==> src/rtl/div_cfg_arbiter_pkg.sv <==
// Shared types and constants for the divider-configuration arbiter.
// Latency: n/a (declarations only).
// Backpressure: n/a.
package div_cfg_pkg;

  // Default divisor width; matches the divider DIN_n port.
  localparam int DW_DEFAULT = 32;

  // Divisor the divider powers up with; CUR_DIV/DIV_DIN must agree with it.
  localparam int DIV_RESET_VAL = 1;

  // Reprogramming sequence: pause the divider, load the new ratio, resume.
  typedef enum logic [1:0] {
    IDLE   = 2'd0,
    PAUSE  = 2'd1,
    LOAD   = 2'd2,
    RESUME = 2'd3
  } state_e;

endpackage

==> src/rtl/div_cfg_arbiter_if.sv <==
// Bundle between config requesters and the divider-config arbiter.
// Latency: n/a (wires only).
// Backpressure: REQ is level-held by a requester until it sees ACK or NACK.
// Ports: RUN_EN/REQ/REQ_DIV from requesters; ACK/NACK/BUSY/CUR_DIV back to
// them; DIV_DIN/DIV_CONFIG/DIV_ENABLE towards the divider.
interface div_cfg_arbiter_if #(
  parameter int N_REQ = 4,
  parameter int DW    = 32
);
  logic                  RUN_EN;
  logic [N_REQ-1:0]      REQ;
  logic [N_REQ*DW-1:0]   REQ_DIV;
  logic [N_REQ-1:0]      ACK;
  logic [N_REQ-1:0]      NACK;
  logic                  BUSY;
  logic [DW-1:0]         CUR_DIV;
  logic [DW-1:0]         DIV_DIN;
  logic                  DIV_CONFIG;
  logic                  DIV_ENABLE;

  // Requester / agent side.
  modport master (
    output RUN_EN, REQ, REQ_DIV,
    input  ACK, NACK, BUSY, CUR_DIV, DIV_DIN, DIV_CONFIG, DIV_ENABLE
  );

  // Arbiter side.
  modport slave (
    input  RUN_EN, REQ, REQ_DIV,
    output ACK, NACK, BUSY, CUR_DIV, DIV_DIN, DIV_CONFIG, DIV_ENABLE
  );
endinterface

==> src/rtl/div_cfg_arbiter_rr_arbiter.sv <==
// Round-robin priority search: first set request at or above ptr_i, wrapping.
// Latency: purely combinational.
// Backpressure: none; the caller decides whether to take the grant.
// Ports: req_i requests, ptr_i search start; gnt_o one-hot, gnt_idx_o index,
// vld_o any request present.
module rr_arbiter #(
  parameter int N_REQ = 4,
  parameter int IW    = 2
) (
  input  logic [N_REQ-1:0] req_i,
  input  logic [IW-1:0]    ptr_i,
  output logic [N_REQ-1:0] gnt_o,
  output logic [IW-1:0]    gnt_idx_o,
  output logic             vld_o
);

  always_comb begin
    int          j;
    logic [IW-1:0] jx;
    gnt_o     = '0;
    gnt_idx_o = '0;
    vld_o     = 1'b0;
    j         = 0;
    jx        = '0;
    for (int i = 0; i < N_REQ; i++) begin
      // Candidate index ptr+i, folded back into 0..N_REQ-1.
      j = int'(ptr_i) + i;
      if (j >= N_REQ) j = j - N_REQ;
      jx = IW'(j);
      if (!vld_o && req_i[jx]) begin
        vld_o      = 1'b1;
        gnt_idx_o  = jx;
        gnt_o[jx]  = 1'b1;
      end
    end
  end

endmodule

==> src/rtl/div_cfg_arbiter.sv <==
// Shares one frequency divider between N_REQ requesters; runs pause/load/resume.
// Latency: grant at e0 -> PAUSE, LOAD, RESUME(ACK) outputs after e0/e1/e2;
// zero divisor NACKs after e0. Next grant earliest at e4.
// Backpressure: REQ must stay high until ACK/NACK; BUSY marks a load in flight.
// Ports: CLK, RESET_N (sync, active-low), bus (slave side of the interface).
module div_cfg_arbiter
  import div_cfg_pkg::*;
#(
  parameter int N_REQ = 4,
  parameter int DW    = DW_DEFAULT
) (
  input  logic             CLK,
  input  logic             RESET_N,
  div_cfg_arbiter_if.slave bus
);

  localparam int IW = (N_REQ > 1) ? $clog2(N_REQ) : 1;

  state_e               state_q, state_d;
  logic [IW-1:0]        rr_ptr_q, rr_ptr_d;
  logic [IW-1:0]        win_idx_q, win_idx_d;
  logic [DW-1:0]        win_div_q, win_div_d;
  logic [N_REQ-1:0]     ack_q, ack_d;
  logic [N_REQ-1:0]     nack_q, nack_d;
  logic                 busy_q, busy_d;
  logic [DW-1:0]        cur_div_q, cur_div_d;
  logic [DW-1:0]        din_q, din_d;
  logic                 cfg_q, cfg_d;
  logic                 en_q, en_d;

  logic [N_REQ-1:0]     arb_gnt;
  logic [IW-1:0]        arb_idx;
  logic                 arb_vld;
  logic [DW-1:0]        sel_div;
  logic [N_REQ-1:0]     win_onehot;

  rr_arbiter #(.N_REQ(N_REQ), .IW(IW)) u_rr (
    .req_i     (bus.REQ),
    .ptr_i     (rr_ptr_q),
    .gnt_o     (arb_gnt),
    .gnt_idx_o (arb_idx),
    .vld_o     (arb_vld)
  );

  function automatic logic [IW-1:0] ptr_inc(input logic [IW-1:0] p);
    return (p == IW'(N_REQ - 1)) ? '0 : p + 1'b1;
  endfunction

  // Divisor offered by the current arbitration winner.
  always_comb begin
    sel_div = '0;
    for (int i = 0; i < N_REQ; i++) begin
      if (arb_idx == IW'(i)) sel_div = bus.REQ_DIV[i*DW +: DW];
    end
  end

  always_comb begin
    win_onehot = '0;
    for (int i = 0; i < N_REQ; i++) begin
      if (win_idx_q == IW'(i)) win_onehot[i] = 1'b1;
    end
  end

  // State register.
  always_ff @(posedge CLK) begin
    if (!RESET_N) state_q <= IDLE;
    else          state_q <= state_d;
  end

  // Next-state logic.
  always_comb begin
    state_d = state_q;
    case (state_q)
      IDLE:    if (arb_vld && (sel_div != '0)) state_d = PAUSE;
      PAUSE:   state_d = LOAD;
      LOAD:    state_d = RESUME;
      RESUME:  state_d = IDLE;
      default: state_d = IDLE;
    endcase
  end

  // Output logic: every output is registered, so this computes the values
  // that will be visible while in state_d.
  always_comb begin
    rr_ptr_d  = rr_ptr_q;
    win_idx_d = win_idx_q;
    win_div_d = win_div_q;
    ack_d     = '0;
    nack_d    = '0;
    busy_d    = busy_q;
    cur_div_d = cur_div_q;
    din_d     = din_q;
    cfg_d     = 1'b0;
    en_d      = en_q;
    case (state_q)
      IDLE: begin
        en_d   = bus.RUN_EN;
        busy_d = 1'b0;
        if (arb_vld) begin
          win_idx_d = arb_idx;
          win_div_d = sel_div;
          if (sel_div == '0) begin
            // Reject without touching the divider; move priority past it.
            nack_d   = arb_gnt;
            rr_ptr_d = ptr_inc(arb_idx);
          end else begin
            en_d   = 1'b0;
            busy_d = 1'b1;
          end
        end
      end
      PAUSE: begin
        en_d  = 1'b0;
        cfg_d = 1'b1;
        din_d = win_div_q;
      end
      LOAD: begin
        // RUN_EN is only looked at here for the resume cycle, so toggles
        // while paused/loading cannot disturb the sequence.
        en_d      = bus.RUN_EN;
        ack_d     = win_onehot;
        cur_div_d = win_div_q;
      end
      RESUME: begin
        en_d     = bus.RUN_EN;
        busy_d   = 1'b0;
        rr_ptr_d = ptr_inc(win_idx_q);
      end
      default: begin
        en_d   = 1'b0;
        busy_d = 1'b0;
      end
    endcase
  end

  always_ff @(posedge CLK) begin
    if (!RESET_N) begin
      rr_ptr_q  <= '0;
      win_idx_q <= '0;
      win_div_q <= '0;
      ack_q     <= '0;
      nack_q    <= '0;
      busy_q    <= 1'b0;
      cur_div_q <= DW'(DIV_RESET_VAL);
      din_q     <= DW'(DIV_RESET_VAL);
      cfg_q     <= 1'b0;
      en_q      <= 1'b0;
    end else begin
      rr_ptr_q  <= rr_ptr_d;
      win_idx_q <= win_idx_d;
      win_div_q <= win_div_d;
      ack_q     <= ack_d;
      nack_q    <= nack_d;
      busy_q    <= busy_d;
      cur_div_q <= cur_div_d;
      din_q     <= din_d;
      cfg_q     <= cfg_d;
      en_q      <= en_d;
    end
  end

  assign bus.ACK        = ack_q;
  assign bus.NACK       = nack_q;
  assign bus.BUSY       = busy_q;
  assign bus.CUR_DIV    = cur_div_q;
  assign bus.DIV_DIN    = din_q;
  assign bus.DIV_CONFIG = cfg_q;
  assign bus.DIV_ENABLE = en_q;

endmodule
==> src/flat_wrapper.sv <==
// flat-port wrapper written by rule: the top's interface ports become plain ports
module div_cfg_arbiter_flat import div_cfg_pkg::*;
#(
  parameter int N_REQ = 4,
  parameter int DW    = DW_DEFAULT
)
  (CLK, RESET_N, bus_RUN_EN, bus_REQ, bus_REQ_DIV, bus_ACK, bus_NACK, bus_BUSY, bus_CUR_DIV, bus_DIV_DIN, bus_DIV_CONFIG, bus_DIV_ENABLE);
  div_cfg_arbiter_if #(.N_REQ(N_REQ), .DW(DW)) bus_i ();
  input  logic CLK;
  input  logic RESET_N;
  input wire logic [$bits(bus_i.RUN_EN)-1:0] bus_RUN_EN;
  input wire logic [$bits(bus_i.REQ)-1:0] bus_REQ;
  input wire logic [$bits(bus_i.REQ_DIV)-1:0] bus_REQ_DIV;
  output wire logic [$bits(bus_i.ACK)-1:0] bus_ACK;
  output wire logic [$bits(bus_i.NACK)-1:0] bus_NACK;
  output wire logic [$bits(bus_i.BUSY)-1:0] bus_BUSY;
  output wire logic [$bits(bus_i.CUR_DIV)-1:0] bus_CUR_DIV;
  output wire logic [$bits(bus_i.DIV_DIN)-1:0] bus_DIV_DIN;
  output wire logic [$bits(bus_i.DIV_CONFIG)-1:0] bus_DIV_CONFIG;
  output wire logic [$bits(bus_i.DIV_ENABLE)-1:0] bus_DIV_ENABLE;
  assign bus_i.RUN_EN = bus_RUN_EN;
  assign bus_i.REQ = bus_REQ;
  assign bus_i.REQ_DIV = bus_REQ_DIV;
  assign bus_ACK = bus_i.ACK;
  assign bus_NACK = bus_i.NACK;
  assign bus_BUSY = bus_i.BUSY;
  assign bus_CUR_DIV = bus_i.CUR_DIV;
  assign bus_DIV_DIN = bus_i.DIV_DIN;
  assign bus_DIV_CONFIG = bus_i.DIV_CONFIG;
  assign bus_DIV_ENABLE = bus_i.DIV_ENABLE;
  div_cfg_arbiter #(.N_REQ(N_REQ), .DW(DW)) u_core (.CLK(CLK), .RESET_N(RESET_N), .bus(bus_i));
endmodule
==> config.mk <==
export PLATFORM = ihp-sg13g2
export DESIGN_NAME = div_cfg_arbiter_flat
export DESIGN_NICKNAME = d
export VERILOG_FILES = /design/src/rtl/div_cfg_arbiter_pkg.sv /design/src/rtl/div_cfg_arbiter_if.sv /design/src/rtl/div_cfg_arbiter_rr_arbiter.sv /design/src/rtl/div_cfg_arbiter.sv /design/src/flat_wrapper.sv
export SDC_FILE = /design/constraint.sdc
export NUM_CORES = 1
export LEC_CHECK = 0
export ABC_AREA = 1
export ABC_CLOCK_PERIOD_IN_PS = 5100
export BUFFER_PORTS_ARGS = -buffer_cell sg13g2_buf_2
export CAP_MARGIN = 15
export CORE_MARGIN = 35
export CORE_UTILIZATION = 40
export CTS_CLUSTER_DIAMETER = 40
export DETAILED_ROUTE_END_ITERATION = 7
export HOLD_SLACK_MARGIN = 0.15
export PLACE_DENSITY_LB_ADDON = 0.15
export SYNTH_ARGS = -nofsm -noshare
export SYNTH_HDL_FRONTEND = slang
export SYNTH_SLANG_ARGS = --single-unit
==> constraint.sdc <==
create_clock -name CLK -period 5.1 [get_ports CLK]
set_clock_uncertainty 0.05 [all_clocks]
set_input_delay 0.255 -clock CLK [delete_from_list [all_inputs] [get_ports CLK]]
set_output_delay 0.255 -clock CLK [all_outputs]
set_load 0.1 [all_outputs]
Word-level counts from Yosys, hierarchy flattened
Cells that the tools add are included.

Register bits: 113. Input bits: 135. Word-level logic and storage cells: 123.

Add/sub/neg operators: 9. Magnitude comparators: 12. Equality and inequality tests: 12. Mux-type cells: 54. Bitwise logic cells: 3. Reduce and logical (&&, ||, !) cells: 22.

Operators with widths (count): 32-bit 2-to-1 mux (4); 32-bit zero test (1); 32-bit nonzero test (1); 2-bit 2-to-1 mux (13); 1-bit 2-to-1 mux (21); 4-bit 2-to-1 mux (4); 2-bit equality test (second input constant) (6); 2-bit by 3-bit < comparator with 1-bit output (second input constant) (4); 4-bit OR (3); 3-bit greater-or-equal comparator (second input constant) (3); 1-bit binary-select mux with 2-bit select (4); 1-bit demux with 2-bit select (4); 2-bit by 1-bit greater-or-equal comparator with 1-bit output (second input constant) (4); 1-bit logical AND (8); 2-bit one-hot mux with 4 select lines (1); 2-bit by 1-bit subtractor with 2-bit output (second input constant) (4); 2-bit by 2-bit adder with 3-bit output (second input constant) (2); 2-bit by 1-bit equality test with 1-bit output (second input constant) (3); 2-bit zero test (3); 2-bit by 1-bit inequality test with 1-bit output (second input constant) (3); 2-bit by 1-bit adder with 2-bit output (second input constant) (2); 2-bit one-hot mux with 2 select lines (1); 2-bit AND reduction (2); 4-bit AND reduction (1); 8 further kinds (10).

Logic depth before layout (Yosys ltp)
Gate-level depths: netlist of run 1.

Word-level depth: 23. Gate-level depth with buffers: 25. Mapped depth without buffers: 23.

Modules after synthesis
From an unflattened synthesis of run 1, not the netlist that was laid out.

Cell total of the unflattened synthesis: 784. Area, all modules: 11632.0 sq um.

By module, submodules not included: div_cfg_arbiter (times used 1, cells an instance 706, area an instance 10909.9 sq um, sequential area each 5535.7 sq um); rr_arbiter (times used 1, cells an instance 78, area an instance 722.1 sq um, sequential area each 0.0 sq um).

Worst setup path after synthesis of run 1
OpenSTA, ideal clock, no wires.

Path kind: reg-to-reg. Start point: reg u_core.rr_ptr_q[0]. End point: reg u_core.nack_q[0] (netlist: u_core.bus.NACK[0]). Library setup time: 121 ps. Arrival: 1794 ps. Setup slack: 3134 ps. Stages on the path, launching flop included: 20. Buffers on the path: 3. Period minus slack after synthesis: 1966 ps. Cell sequence: dfrbpq_1 buf_16 buf_16 xnor2_1 nor2_2 o21ai_1 nand2_2 nor2_2 nor2_2 buf_8 nand2_1 nand2_1 nor2_2 nand2_1 nor2_2 nand2_1 nor2_2 nand3_1 nand2b_2 nor2_2.

Cells in the longest elaborated chain, start to end: 21.

RTL lines: from (decl) (RTL line div_cfg_arbiter.sv:20) `logic [IW-1:0] rr_ptr_q, rr_ptr_d;`; from (signal assigned) (RTL line div_cfg_arbiter.sv:149) `rr_ptr_q <= rr_ptr_d;`; parallel branches: the longest is 21 deep, another holds 2-bit by 1-bit adder with 3-bit output; to (signal assigned) (RTL line div_cfg_arbiter.sv:153) `nack_q <= nack_d;`; to (decl) (RTL line div_cfg_arbiter.sv:24) `logic [N_REQ-1:0] nack_q, nack_d;`.

Several ways; the timed one is not identified. The select of a mux whose other input is x is not followed. A chain may end at the register's enable or synchronous reset.

Worst setup path in the final report of run 1
Start point: reg u_core.rr_ptr_q[0]. End point: reg u_core.nack_q[2] (netlist: u_core.bus.NACK[2]).

Same word-level chain as after synthesis.

==> flow_summary.toml, run 1 <==
[cells_and_area]
final_nets = 1334
syn2layout_area_growth_pct = 43.44
layout-drive-gt1-share_pct = 26.98
nFillCells = 1529
antennaDiodeCount = 0
multi_input_area_mm2 = 0.004705
utilization_pct = 58.95
seqCellArea_mm2 = 0.005536
final_cells = 1212

[synthesis]
yosys_register_bits = 113
synthFlopType = "dfrbpq_1"
yosysWarnings = 1
yosysMostFrequentCell = "nand2_1"
yosysTopAreaCellShare_pct = 49.76
synthTopCellsByCount = "nand2_1 (196), dfrbpq_1 (113), o21ai_1 (111)"
yosysSeqAreaShare_pct = 49.76
synth_area_mm2 = 0.01113
ys_types = 25
synth_area_leaders = "dfrbpq_1 (50%), nand2_1 (13%), o21ai_1 (9.1%), a21oi_1 (8.2%), nor2_2 (4.3%)"
synth_cells = 773
avgSynthCellArea_um2 = 14.39
yosys.area.top_type = "dfrbpq_1"

[place]
io_buffer_count = 209
place_hpwl_um = 26170
dp_cells = 1112
gp_congestion = 0.6183

[timing]
fmax_mhz = 299.5
min_period_ps = 3339
rsz0062_at_grt = "false"
fin_worst_hold_slack_ps = 155.8
worst_pin_slew_ps = 425.1
fin_setup_tns_ps = 0
finalCritPeriodShare_pct = 65.47
drv_fanout = 1
hold_viol = 0
slew_violations = 0
setup_viol = 0
slew_headroom_pct = 83.05

[floorplanning]
taps = 0
dieArea_mm2 = 0.05606
die_h_um = 236.8
coreArea_mm2 = 0.02707
start_util_pct = 41.10
rows = 43
die_w_um = 236.8
floorplan.io_pins = 210

[critical_path]
crit_type = "flop to flop"
cp.required_ps = 5290
worstSetupStartpointType = "flop"
end_kind = "flop"
crit_buf_inv = 8
cpMaxStageDelayCell = "dlygate4sd3_1"
crit_family = "simple AND/OR/NAND/NOR gates"
crit_fanout = 8
slowest_delay_ps = 380
arrival_ps = 3530

[route]
drtPass1Iterations = 4
vias = 6092
drtIter0Drc = 165
drtAntennaViolNets = 0
drc = 0
drt-total-wl_um = 31640
wire_per_inst_um = 26.11
drt-vias-per-instance = 5.026

[power_and_ir_drop]
p_seq_share_pct = 41.0
vdd_drop_max_v = 0.002338
clock_power_share_pct = 39.2
power_frac_comb_pct = 19.8
p_int_uw = 2464
power_uw = 3309
swShare_pct = 25.49
leakagePower_uw = 0.7978
powerDensity_mw_per_mm2 = 207.3
p_switching_uw = 843.3

[global_route]
grt_overflow = 0
antenna_found_initial = 0
grt_pass1_vias = 6566
grt_pass1_wl_um = 45710
grt.total_usage_pct = 7.398
grt_max_degree = 17

[worst_hold_path]
hold_class = "primary input to flop"

[clock_network]
clockBufferDepth = 3
cts_inserted_buffers = 49
hold_buffers = 36
ctsRootBufferMaster = "buf_8"
tritoncts = "done"
cts_setup_buffers = 0
clkLatencyLatePin_ps = 360
cts.clk_slew.worst_paths_ps = 20
cts_resized = 0
cts_htree_levels = 5
cts.sinks = 113

[status]
violations = "max-fanout violations"
status = "finished with violations"

[flow_run]
maxCapViolations = 0
cell families (layout without fill, tap and decap cells):
family	count (synthesis)	in the layout	share of synthesized area, %
buf+inv	111	438	7.893
xor+xnor	2	2	0.2609
compound gates	212	212	17.30
simple gates	334	334	24.72
other cells	1	113	0.06523
flops	113	113	49.76
per-stage QoR:
stage | worst slack [ps] | instance area [µm²]
CTS | 1795 | 15960
global placement | 2210 | 13790
global route | 1467 | 15960
detailed placement | 2138 | 13790
floorplan | 3134 | 11940
finish | 1761 | 15960
path summary, 6_finish.rpt:
kind / from / to / slack [ps] / depth (start not counted)
min reg2reg: u_core.bus.DIV_DIN[0]$_SDFFE_PN1P_ / u_core.bus.DIV_DIN[0]$_SDFFE_PN1P_ / 250 / 2
max: u_core.rr_ptr_q[0]$_SDFFE_PN0P_ / u_core.bus.NACK[2]$_SDFF_PN0_ / 1760 / 26
max reg2reg: u_core.rr_ptr_q[0]$_SDFFE_PN0P_ / u_core.bus.NACK[2]$_SDFF_PN0_ / 1760 / 26
min: bus_REQ_DIV[17] / u_core.win_div_q[17]$_SDFFE_PN0P_ / 160 / 5
cell type report:
class,count,area share (%)
clock inverters,15,0.5116
tie cells,113,5.139
inverters,62,2.149
repair buffers,312,18.61
clock buffers,49,9.425
multi-input cells,548,29.48
flip-flops and latches,113,34.69
power by group through the flow:
| stage | Sequential (µW) | Clock, µW | Combinational [µW] |
|---|---|---|---|
| after detailed placement | 1370 | 0 | 606 |
| after global routing | 1360 | 1360 | 718 |
| after CTS | 1360 | 1310 | 658 |
| after floorplan | 1510 | 0 | 283 |
| after global placement | 1360 | 0 | 605 |
| final | 1360 | 1300 | 655 |
state kept, by name, indices dropped and copies added, names as in the netlist:
register	flops
u_core.bus.NACK	4
u_core.bus.DIV_CONFIG	1
u_core.bus.BUSY	1
u_core.win_idx_q	2
u_core.win_div_q	32
u_core.bus.DIV_ENABLE	1
u_core.rr_ptr_q	2
u_core.state_q	2
u_core.bus.CUR_DIV	32
u_core.bus.ACK	4
u_core.bus.DIV_DIN	32
metal layers:
metal / vias to the layer above / wire [µm] / track usage [%] / part of all wire, %
Metal2: 2702 / 13330 / 14.00 / 42
Metal1: 3353 / - / - / -
Metal4: 0 / 278 / 0 / 0.88
Metal5: - / 0 / 0 / 0
Metal3: 37 / 18030 / 15.34 / 57
tightest hold or removal path, delay by kind of cell:
family,cells,cell delay (ps)
and+or+nand+nor,3,130
AOI/OAI and AO/OA,1,60
buffers and inverters,1,50
layout by cell type, fill, tap and decap left out:
cell type	n
buf_2	209
nand2_1	196
dfrbpq_1	113
tiehi	113
o21ai_1	111
a21oi_1	100
inv_1	76
buf_1	67
nor2_2	44
dlygate4sd3_1	36
buf_8	33
nor2_1	32
nand3_1	28
nand2_2	22
buf_16	16
nor3_1	6
nor2b_1	2
xnor2_1	1
inv_4	1
xor2_1	1
nand4_1	1
nor3_2	1
nand2b_2	1
a22oi_1	1
and2_1	1
Note: power is estimated with default switching activity, not from simulation.
==> run 2, diff against run 1 <==
--- a/config.mk
+++ b/config.mk
@@ -6,7 +6,7 @@
 export NUM_CORES = 1
 export LEC_CHECK = 0
 export ABC_AREA = 1
-export ABC_CLOCK_PERIOD_IN_PS = 5100
+export ABC_CLOCK_PERIOD_IN_PS = 2870
 export BUFFER_PORTS_ARGS = -buffer_cell sg13g2_buf_2
 export CAP_MARGIN = 15
 export CORE_MARGIN = 35
==> constraint.sdc (replaced) <==
create_clock -name CLK -period 2.87 [get_ports CLK]
set_clock_uncertainty 0.05 [all_clocks]
set_input_delay 0.1435 -clock CLK [delete_from_list [all_inputs] [get_ports CLK]]
set_output_delay 0.1435 -clock CLK [all_outputs]
set_load 0.1 [all_outputs]
==> flow_summary.toml, run 2 (synthesis gave the netlist of run 1 again) <==
[status]
status = "finished with violations"
violations = "max-fanout violations"

[floorplanning]
die_h_um = 236.8
die_w_um = 236.8
dieArea_mm2 = 0.05606
rows = 43
taps = 0
floorplan.io_pins = 210
coreArea_mm2 = 0.02707
start_util_pct = 41.10

[worst_hold_path]
min_path_cells = 8
hold_class = "primary input to flop"

[power_and_ir_drop]
leakagePower_uw = 0.7561
p_seq_share_pct = 40.0
swShare_pct = 25.10
vdd_drop_max_v = 0.005362
p_int_uw = 4514
power_frac_comb_pct = 21.9
powerDensity_mw_per_mm2 = 358.7
p_switching_uw = 1513
power_uw = 6028
clock_power_share_pct = 38.1

[route]
wl_metal4_um = 454
vias = 6286
wl_metal3_um = 18270
highest-signal-layer = "Metal4"
metal2Wirelength_um = 14200
drt-vias-per-instance = 4.965
drtAntennaViolNets = 0
drtIter0Drc = 175
wire_per_inst_um = 26.00
drt-total-wl_um = 32920
drc = 0
drtPass1Iterations = 4

[place]
io_buffer_count = 209
gp_congestion = 0.6254
postPlaceCellArea_mm2 = 0.01380
place_hpwl_um = 26760

[global_route]
grt_pass1_wl_um = 47570
grt_overflow = 0
grt_max_degree = 17
grt_pass1_vias = 6849
grt.total_usage_pct = 7.667
antenna_found_initial = 0

[flow_run]
maxCapViolations = 0

[clock_network]
ctsRootBufferMaster = "buf_8"
clkLatencyLatePin_ps = 360
clockBufferDepth = 3
cts.sinks = 113
tritoncts = "done"
cts_inserted_buffers = 49
cts.clk_slew.worst_paths_ps = 20
cts_htree_levels = 5

[critical_path]
crit_type = "flop to flop"
worstSetupStartpointType = "flop"
slowest_delay_ps = 390
cpMaxStageDelayCell = "dlygate4sd3_1"
end_kind = "flop"
arrival_ps = 2820
cp.required_ps = 3060
cp_cell_sequence = "buf_4, nor2_1, inv_1, nand2_1, nor2_1, nor2_2, nand2_1, nand3_1, nand2_2, nor2_2, buf_1, nand2_1, nand2_1, dlygate4sd3_1, nor2_2, nand2_1, nor2_2, nand2_2, nor2_2, nand3_1, nand2b_2, nor2_2"
worst_r2r_path_depth = 22
crit_fanout = 7
cpMostUsedCell = "nor2_2"

[cells_and_area]
syn2layout_area_growth_pct = 51.04
final_nets = 1388
final_area_mm2 = 0.01681
antennaDiodeCount = 0
layout-drive-gt1-share_pct = 27.25
utilization_pct = 62.07
final_cell_mix = "buf_2 (214), nand2_1 (194), tiehi (113)"
layout_commonest_cell = "buf_2"

[timing]
min_period_ps = 2626
drv_fanout = 1
slew_headroom_pct = 88.94
setup_viol = 0
hold_viol = 0
finalCritPeriodShare_pct = 91.50
fmax_mhz = 380.8
slew_violations = 0
worst_pin_slew_ps = 277.4
[run 2: cell count changes in the layout (fill, tap and decap cells not counted), moves of 2 or more]
cell           previous run  this run
buf_2                   209       214
nor2_1                   32        27
buf_1                    67        70
nand2_1                 196       194
buf_4                     0         4
nor2_2                   44        49
nand2_2                  22        24
dlygate4sd3_1            36        77
[run 2: area by class of cell]
cell class              instances  area [µm²]
inverters                      62       342.9
clock inverters                15       81.65
clock buffers                  49        1504
repair buffers                366        3788
flip-flops and latches        113        5538
fillers                      1511       10270
multi-input cells             548        4730
tie cells                     113       820.1
[run 2: stage by stage]
| stage | TNS (ps) | setup WS (ps) | hold slack (ps) | instances |
|---|---|---|---|---|
| 5_1_grt | -7.088 | -5.972 | 270.6 | 1266 |
| 4_1_cts | 0 | 44.85 | 235.6 | 1254 |
| 3_3_place_gp | 0 | 313.5 | 240.0 | 1113 |
| 6_report | 0 | 244.0 | 254.0 | 1266 |
| 3_5_place_dp | 0 | 289.4 | 243.0 | 1113 |
| 2_1_floorplan | 0 | 904.5 | 183.8 | 885 |
[run 2: power groups by stage]
stage | Combinational (µW) | Clock [µW] | Sequential (µW)
after floorplan | 504 | 0 | 2690
after global placement | 1080 | 0 | 2430
after detailed placement | 1080 | 0 | 2430
after CTS | 1290 | 2320 | 2410
after global routing | 1440 | 2410 | 2430
final | 1320 | 2300 | 2410
[run 2: worst max-delay path, delay by kind of cell, from the launching register on]
family,cells,cell delay [ps]
and+or+nand+nor,18,1540
buffers and inverters,4,710
DFF,1,220
[run 2: path summary, 6_finish.rpt]
check / startpoint / to / slack (ps)
setup / recovery: u_core.rr_ptr_q[0]$_SDFFE_PN0P_ / u_core.bus.NACK[3]$_SDFF_PN0_ / 240
hold reg to reg: u_core.bus.CUR_DIV[0]$_SDFFE_PN1P_ / u_core.bus.CUR_DIV[0]$_SDFFE_PN1P_ / 260
hold / removal: bus_REQ[1] / u_core.win_idx_q[1]$_SDFFE_PN0P_ / 250
setup reg to reg: u_core.rr_ptr_q[0]$_SDFFE_PN0P_ / u_core.bus.NACK[3]$_SDFF_PN0_ / 240
[run 2: metal layers]
metal	global-route usage, %	vias to the layer above
Metal1	-	3456
Metal2	15.22	2765
Metal3	15.33	65
Metal4	0	0
Metal5	0	-
[run 2: timing repair]
| item | CTS | global route |
|---|---|---|
| setup buffers | 0 | 12 |
| hold endpoints to repair | 58 | 0 |
| resized for setup | 0 | 21 |
| setup endpoints to repair | 0 | 15 |
| hold buffers | 77 | 0 |
==> run 3, diff against run 2 <==
--- a/config.mk
+++ b/config.mk
@@ -14,7 +14,8 @@
 export CTS_CLUSTER_DIAMETER = 40
 export DETAILED_ROUTE_END_ITERATION = 7
 export HOLD_SLACK_MARGIN = 0.15
-export PLACE_DENSITY_LB_ADDON = 0.15
+export PLACE_DENSITY = 0.65
 export SYNTH_ARGS = -nofsm -noshare
 export SYNTH_HDL_FRONTEND = slang
 export SYNTH_SLANG_ARGS = --single-unit
+export TNS_END_PERCENT = 10
==> flow_summary.toml, run 3 (synthesis gave the netlist of run 1 again) <==
[timing]
drv_fanout = 1
slew_headroom_pct = 82.98
rsz0062_at_grt = "true"
min_period_ps = 2720
setup_viol = 0
finalCritPeriodShare_pct = 94.79
worst_pin_slew_ps = 426.8
fmax_mhz = 367.6
slew_violations = 0
hold_viol = 0

[cells_and_area]
final_nets = 1378
nFillCells = 1433
syn2layout_area_growth_pct = 49.97
layout_commonest_cell = "buf_2"
final_area_mm2 = 0.01669
layout-drive-gt1-share_pct = 26.75
antennaDiodeCount = 0
final_cell_mix = "buf_2 (214), nand2_1 (196), tiehi (113)"

[route]
drc = 0
drtIter0Drc = 241
wire_per_inst_um = 26.24
drtPass1Iterations = 4
vias = 6384
drtAntennaViolNets = 0
drt-vias-per-instance = 5.083
drt-total-wl_um = 32960

[clock_network]
cts.clk_slew.worst_paths_ps = 20
cts_inserted_buffers = 49
clkLatencyLatePin_ps = 360
clockBufferDepth = 3
ctsRootBufferMaster = "buf_8"
cts_htree_levels = 5
tritoncts = "done"
cts.sinks = 113

[power_and_ir_drop]
leakagePower_uw = 0.7761
power_uw = 6038
powerDensity_mw_per_mm2 = 361.9
vdd_drop_max_v = 0.005649

[status]
status = "finished with violations"
violations = "max-fanout violations"

[floorplanning]
taps = 0
rows = 43
die_h_um = 236.8
coreArea_mm2 = 0.02707
start_util_pct = 41.10
die_w_um = 236.8
dieArea_mm2 = 0.05606
floorplan.io_pins = 210

[global_route]
grt_max_degree = 17
metal4_usage_pct = 0
antenna_found_initial = 0
grt_overflow = 0
grt_pass1_vias = 6790
grt.total_usage_pct = 7.719
use_metal3_pct = 14.70
grt_pass1_wl_um = 47660
grt_most_used_layer = "Metal2"
use_metal2_pct = 16.25

[critical_path]
cp_cell_sequence = "buf_4, inv_4, nand2_1, nand2_1, nor2_1, nor2_2, nand2_1, nand3_1, nand2_2, nor2_2, buf_2, inv_1, o21ai_1, dlygate4sd3_1, nor2_1, nand2_1, nor2_2, nand2_2, nor2_2, nand3_1, nand2b_2, nor2_2"
cp.required_ps = 3060
crit_type = "flop to flop"
crit_buf_inv = 5
cpMostUsedCell = "nor2_2"
end_kind = "flop"
slowest_delay_ps = 380
crit_family = "simple AND/OR/NAND/NOR gates"
cpMaxStageDelayCell = "dlygate4sd3_1"
arrival_ps = 2910
crit_fanout = 8
worstSetupStartpointType = "flop"

[place]
io_buffer_count = 209
gp_congestion = 0.6133
place_hpwl_um = 26260
postPlaceCellArea_mm2 = 0.01380

[flow_run]
maxCapViolations = 0

[worst_hold_path]
hold_class = "primary input to flop"
==> run 3: metrics by stage <==
| stage | utilization [%] | cells | TNS (ps) | setup slack [ps] | hold WS (ps) |
|---|---|---|---|---|---|
| CTS | 61.53 | 1255 | 0 | 55.65 | 162.3 |
| global route | 61.63 | 1256 | -176.1 | -45.98 | 185.8 |
| detailed placement | 50.97 | 1113 | 0 | 228.5 | 246.4 |
| global placement | 50.97 | 1113 | 0 | 324.7 | 241.2 |
| floorplan | - | 885 | 0 | 904.5 | 183.8 |
| finish | 61.63 | 1256 | 0 | 149.6 | 184.1 |
==> run 3: area by class of cell <==
type | instances | area [µm²] | share of cell area (%)
Tie cell | 113 | 820.1 | 4.915
Sequential cell | 113 | 5538 | 33.19
Timing Repair Buffer | 356 | 3687 | 22.10
Multi-Input combinational cell | 548 | 4712 | 28.24
Inverter | 62 | 342.9 | 2.055
Clock inverter | 15 | 81.65 | 0.4893
Clock buffer | 49 | 1504 | 9.015
==> run 3: where the power goes <==
group	internal (µW)	switching, µW	total [µW]
registers	2350	63.6	2410
logic	496	824	1320
clock network	1660	643	2310
total	4510	1530	6040
==> run 3: path summary, 6_finish.rpt <==
path                                            from                            endpoint  slack (ps)  cells after the start
setup / recovery     u_core.rr_ptr_q[0]$_SDFFE_PN0P_       u_core.bus.NACK[3]$_SDFF_PN0_         150                     22
hold / removal                            bus_REQ[0]       u_core.bus.NACK[0]$_SDFF_PN0_         180                      7
setup reg to reg     u_core.rr_ptr_q[0]$_SDFFE_PN0P_       u_core.bus.NACK[3]$_SDFF_PN0_         150                     22
hold reg to reg   u_core.bus.DIV_DIN[0]$_SDFFE_PN1P_  u_core.bus.DIV_DIN[0]$_SDFFE_PN1P_         260                      2
==> run 3: repair_timing <==
item                                    4_1_cts  5_1_grt
setup buffers                                 0        1
hold buffers                                 78        0
gates resized for setup                       0        6
endpoints found under the setup margin        0       16
hold endpoints to repair                     44        0
==> run 3: per-layer routing <==
metal | up-vias | routed length, µm
Metal1 | 3438 | -
Metal3 | 71 | 17520
Metal4 | 0 | 449
Metal5 | - | 0
Metal2 | 2875 | 14980
==> run 3: worst reg2reg max path, stage delays in order, from the launching register on <==
cell and delay, ps:
dfrbpq_2 240, buf_4 150, inv_4 50, nand2_1 40
nand2_1 60, nor2_1 100, nor2_2 90, nand2_1 70
nand3_1 110, nand2_2 120, nor2_2 100, buf_2 150
inv_1 80, o21ai_1 60, dlygate4sd3_1 380, nor2_1 100
nand2_1 80, nor2_2 60, nand2_2 50, nor2_2 60
nand3_1 140, nand2b_2 200, nor2_2 60
